**src/rtl/ln_taylor_seq.sv**
```systemverilog
// Sequential fixed-point natural log: normalise x = m*2^k, then accumulate one
// ln(1+y) Taylor term per clock. Same signed Q(INT).(FRAC) format as the exp block.
module ln_taylor_seq #(
   parameter int INT_WIDTH  = 8,
   parameter int FRAC_WIDTH = 8,
   parameter int TERMS      = 8,
   parameter int GUARD      = 8
) (
   input  logic                                   clk,
   input  logic                                   rst,
   input  logic                                   start,
   input  logic signed [INT_WIDTH+FRAC_WIDTH-1:0] x,
   output logic                                   busy,
   output logic                                   done,
   output logic signed [INT_WIDTH+FRAC_WIDTH-1:0] result,
   output logic                                   err
);
   localparam int TW = INT_WIDTH + FRAC_WIDTH;
   localparam int W  = TW + GUARD + 4;
   localparam int FP = FRAC_WIDTH + GUARD;

   localparam logic signed [W-1:0]  ONE    = W'(1) << FP;
   localparam logic signed [W-1:0]  HALF   = W'(1) << (GUARD - 1);
   localparam logic signed [W-1:0]  LN2    = W'($rtoi(0.6931471805599453 * (2.0 ** FP) + 0.5));
   localparam logic signed [W-1:0]  OMAX   = W'((64'sd1 <<< (TW - 1)) - 64'sd1);
   localparam logic signed [W-1:0]  OMIN   = ~OMAX;
   localparam logic signed [TW-1:0] SAT_HI = {1'b0, {(TW-1){1'b1}}};
   localparam logic signed [TW-1:0] SAT_LO = {1'b1, {(TW-1){1'b0}}};

   typedef enum logic [1:0] {S_IDLE, S_NORM, S_SERIES, S_DONE} state_t;

   state_t                r_state, w_next;
   logic signed [TW-1:0]  r_x;
   logic signed [W-1:0]   r_pow, r_y, r_sum;
   logic [3:0]            r_n;
   logic signed [TW-1:0]  r_result;
   logic                  r_err;

   // 1/n table, rounded to F' fractional bits, so the series needs no divider
   logic signed [W-1:0] w_recip [0:15];
   for (genvar g = 0; g < 16; g++) begin : g_recip
      if (g == 0) begin : g_zero
         assign w_recip[g] = '0;
      end else begin : g_val
         assign w_recip[g] = W'(((64'd1 << FP) + 64'(g / 2)) / 64'(g));
      end
   end

   int                  w_p;
   logic signed [W-1:0] w_m0, w_m, w_k, w_y0;
   logic                w_half, w_nonpos;

   // m0 in [1,2); folding m0 >= 1.5 down to m0/2 keeps y within [-0.25, 0.5)
   always_comb begin
      w_p = 0;
      for (int i = 0; i < TW - 1; i++)
         if (r_x[i]) w_p = i;
      w_m0   = W'(r_x) << (FP - w_p);
      w_half = w_m0[FP-1];
      w_m    = w_half ? (w_m0 >>> 1) : w_m0;
      w_k    = W'(w_p - FRAC_WIDTH + (w_half ? 1 : 0));
      w_y0   = w_m - ONE;
   end

   assign w_nonpos = r_x[TW-1] | (r_x == '0);

   logic signed [2*W-1:0] w_tprod, w_pprod;
   logic signed [W-1:0]   w_term, w_sum_nxt, w_pow_nxt, w_rnd;
   logic signed [TW-1:0]  w_res;
   logic                  w_unused;

   assign w_tprod   = (2*W)'(r_pow) * (2*W)'(w_recip[r_n]);
   assign w_pprod   = (2*W)'(r_pow) * (2*W)'(r_y);
   assign w_term    = w_tprod[FP +: W];
   assign w_pow_nxt = w_pprod[FP +: W];
   assign w_sum_nxt = r_n[0] ? (r_sum + w_term) : (r_sum - w_term);
   assign w_rnd     = (w_sum_nxt + HALF) >>> GUARD;
   assign w_res     = (w_rnd > OMAX) ? SAT_HI :
                      (w_rnd < OMIN) ? SAT_LO : w_rnd[TW-1:0];
   assign w_unused  = ^{w_tprod[FP-1:0], w_tprod[2*W-1:FP+W],
                        w_pprod[FP-1:0], w_pprod[2*W-1:FP+W]};

   always_ff @(posedge clk) begin
      if (rst) r_state <= S_IDLE;
      else     r_state <= w_next;
   end

   always_comb begin
      w_next = r_state;
      case (r_state)
         S_IDLE:   if (start) w_next = S_NORM;
         S_NORM:   w_next = w_nonpos ? S_DONE : S_SERIES;
         S_SERIES: if (r_n == 4'(TERMS)) w_next = S_DONE;
         S_DONE:   w_next = S_IDLE;
         default:  w_next = S_IDLE;
      endcase
   end

   always_comb begin
      busy = (r_state == S_NORM) || (r_state == S_SERIES);
      done = (r_state == S_DONE);
   end

   always_ff @(posedge clk) begin
      if (rst) begin
         r_x      <= '0;
         r_pow    <= '0;
         r_y      <= '0;
         r_sum    <= '0;
         r_n      <= '0;
         r_result <= '0;
         r_err    <= 1'b0;
      end else begin
         case (r_state)
            S_IDLE: if (start) r_x <= x;
            S_NORM: begin
               if (w_nonpos) begin
                  r_result <= SAT_LO;
                  r_err    <= 1'b1;
               end else begin
                  r_pow <= w_y0;
                  r_y   <= w_y0;
                  r_sum <= w_k * LN2;
                  r_n   <= 4'd1;
               end
            end
            S_SERIES: begin
               r_sum <= w_sum_nxt;
               r_pow <= w_pow_nxt;
               r_n   <= r_n + 4'd1;
               if (r_n == 4'(TERMS)) begin
                  r_result <= w_res;
                  r_err    <= 1'b0;
               end
            end
            default: ;
         endcase
      end
   end

   assign result = r_result;
   assign err    = r_err;
endmodule

```
**config.mk**
```make
export PLATFORM = asap7
export DESIGN_NAME = ln_taylor_seq
export DESIGN_NICKNAME = d
export VERILOG_FILES = /design/src/rtl/ln_taylor_seq.sv
export SDC_FILE = /design/constraint.sdc
export NUM_CORES = 2
export LEC_CHECK = 0
export BUFFER_PORTS_ARGS = -buffer_cell BUFx2_ASAP7_75t_R
export CAP_MARGIN = 20
export CORE_MARGIN = 1.5
export CORE_UTILIZATION = 65
export CORNER = TC
export CTS_CLUSTER_DIAMETER = 10
export DETAILED_ROUTE_END_ITERATION = 10
export PLACE_DENSITY = 0.84
export SYNTH_ARGS = -nofsm -noshare
export SYNTH_HDL_FRONTEND = slang
export SYNTH_SLANG_ARGS = --single-unit
```
**constraint.sdc**
```tcl
# times in ps, capacitances in fF
create_clock -name clk -period 2460 [get_ports clk]
set_input_delay 492 -clock clk [delete_from_list [all_inputs] [get_ports clk]]
set_output_delay 492 -clock clk [all_outputs]
set_load 5 [all_outputs]
```
==> results.toml <==
[global_routing]
grt_pass1_wl_um = 24560
grt_max_degree = 55
grt_pass1_vias = 49577
grt_util_all_layers_pct = 14.08
grt_overflow = 0

[synthesis]
synthCells = 6612
synth_warnings = 1
yosys.area_share.adder_pct = 27.42
synth_xor_xnor_area_share_pct = 11.95
synth_comb_area_leader = "adder cells"
yosysSeqAreaShare_pct = 4.970
synth_simple_gate_area_share_pct = 26.52
synth_area_um2 = 715.8
yosys_register_bits = 122
async_flop_share_pct = 0
syn-num-nets = 7540
synth-compound-area-share_pct = 15.62
ys.flop_type = "DFFHQNx1"
netlist-cell-type-count = 52
avgSynthCellArea_um2 = 0.1083

[place]
gp_congestion = 0.6252
hpwl_um = 12150
dp.cells = 6656
io_buffers = 37

[final_layout]
syn_to_final_growth_pct = 0.02026
final_nets = 7297
num_antenna_cells = 0
fin_cells = 6688
drive_gt1_share_pct = 26.20

[timing]
final_max_slew_viol_count = 0
max_slew_margin_pct = 18.96
fmax_ghz = 0.4991
timing.final.crit_share_pct = 81.45
hold_violations = 0
worst_slew_pin_slew_ps = 259.3
finalSetupViolations = 0
tns_ps = 0
min_period_ps = 2004
rsz0062_at_grt = "no"
finClkSkew_ps = 19.60

[critical_path]
cp_max_fo = 28
cpPeakStageDelay_ps = 161
cp-end-kind = "flip-flop"
worstPathRequired_ps = 2537
crit_top_cell = "INVx1"
cp.arrival_ps = 2081
cp_slowest_cell = "DFFHQNx1"
critical_path_class = "flip-flop to flip-flop"
start_kind = "flip-flop"

[floorplan]
fp-row-count = 122
dieWidth_um = 36.19
die_y_um = 36.19
core_area_um2 = 1092
dieArea_um2 = 1309
start_util_pct = 65.54
pin_count = 38

[power]
power.leakage_nw = 722.7
p_per_area_nw_per_um2 = 979.0
intPower_uw = 342.3
pwr-share-seq_pct = 14.1
power_switching_uw = 357.9
clkPwrFrac_pct = 13.2
p_comb_share_pct = 72.7
peakVddDrop_mv = 0.8292
power_uw = 700.9
power.share.switching_pct = 51.07

[detailed_routing]
drc = 0
finalWirelength_um = 15020
first_iter_violations = 1241
final_antenna_net_count = 0
vias = 51145
wl_m3_um = 8254
drtPass1Iterations = 4
routedWlPerCell_um = 2.246
wl_m2_um = 4254
vias_per_cell = 7.647
wl_m4_um = 2127

[cts]
cts_root_buf = "BUFx8"
ctsResizeCount = 0
cts_setup_buffers = 0
cts_tree = "built"
cts_buffer_depth = 2
htree_levels = 4
clk_latency_ps = 92
cts_made_buffers = 17
clkTransAtPathRegs_ps = 13
cts_sinks = 122
postCtsHoldBufs = 0

[worst_hold_path]
hp-class = "flip-flop to flip-flop"

[status]
status = "finished clean"

[run]
max_cap_viol_count = 0
-- cell type report --
| class | instances | area (um^2) |
|---|---|---|
| clock buffer | 18 | 5.745 |
| clock inverter | 14 | 3.543 |
| fill | 5286 | 376.2 |
| inverter | 1588 | 69.53 |
| multi-input combinational | 4535 | 583.5 |
| sequential | 122 | 36.06 |
| tap | 306 | 8.923 |
| timing repair buffer | 105 | 8.646 |
-- power by group through the flow --
stage	Clock [mW]	Combinational, mW	Sequential [mW]
6_report	0.0922	0.510	0.0990
5_1_grt	0.0952	0.528	0.0994
3_3_place_gp	0	0.500	0.0999
4_1_cts	0.0926	0.507	0.0983
2_1_floorplan	0	0.476	0.0818
3_5_place_dp	0	0.505	0.100
-- sequential cells by signal, summed over array words and instances, names as in the netlist --
name / count
r_y: 27
r_x: 16
err: 1
r_n: 4
result: 16
r_state: 2
r_sum: 28
r_pow: 28
-- path summary, 6_finish.rpt --
check | start | endpoint | slack, ps | cells past startpoint
hold reg to reg | r_sum[0] | r_sum[0] | 72 | 2
setup reg to reg | r_n[1] | result[5] | 456 | 46
setup / recovery | r_n[1] | result[5] | 456 | 46
hold / removal | r_sum[0] | r_sum[0] | 72 | 2
-- critical path: cells and delay by family (launching register included) --
family | cells | cell delay, ps
AO/OA/AOI/OAI | 13 | 449
XOR/XNOR | 2 | 74
adder cells (fa/ha/maj) | 9 | 474
buffers and inverters | 7 | 228
flip-flops | 1 | 161
AND/OR/NAND/NOR | 15 | 599
-- synthesized netlist by cell type (90+ instances only) --
cell type | number | area [um^2]
AND2x2 | 192 | 16.80
INVx1 | 1585 | 69.33
OR2x2 | 231 | 20.21
DFFHQNx1 | 122 | 35.58
OA21x2 | 199 | 20.31
NAND2x1 | 140 | 12.25
OR3x1 | 154 | 13.47
BUFx2 | 353 | 25.73
XOR2x2 | 216 | 34.64
NOR2x1 | 1120 | 97.98
XNOR2x2 | 312 | 50.04
AO21x1 | 187 | 16.36
FAx1 | 909 | 185.5
AND3x1 | 113 | 9.885
OA211x2 | 90 | 10.50
-- cells in the final DEF, fill, tap and decap left out, types with 90 or more instances in the layout --
cell type / count
AND2x2: 192
AND3x1: 113
AO21x1: 187
FAx1: 909
INVx1: 1583
NAND2x1: 140
NOR2x1: 1120
OA211x2: 90
OA21x2: 199
OR2x2: 231
OR3x1: 154
XNOR2x2: 312
XOR2x2: 216
-- metrics by stage --
| step | area (um^2) | hold slack [ps] | utilization [%] | setup slack, ps |
|---|---|---|---|---|
| final | 716.0 | 71.64 | 65.56 | 456.2 |
| after global routing | 716.0 | 73.37 | 65.56 | 392.8 |
| after CTS | 716.0 | 70.60 | 65.56 | 486.4 |
| after detailed placement | 706.7 | 70.53 | 64.70 | 486.0 |
| after global placement | 706.7 | 68.63 | 64.70 | 527.7 |
| after floorplan | 715.8 | 67.07 | - | 571.1 |
-- cell families after synthesis --
group / Yosys count
compound gates: 903
fa+ha+maj: 991
xor+xnor: 533
buf+inv: 1955
simple gates: 2108
flops: 122
-- metal layers --
layer / global-route usage, % / share of wire, % / vias up
M1: - / - / 17669
M2: 31.07 / 28 / 28933
M3: 32.04 / 55 / 4254
M4: 2.203 / 14 / 279
M5: 2.095 / 2.4 / 8
M6: 0.1968 / 0.080 / 2
M7: 0.3556 / 0.10 / -
(Power assumes the default switching activity.)
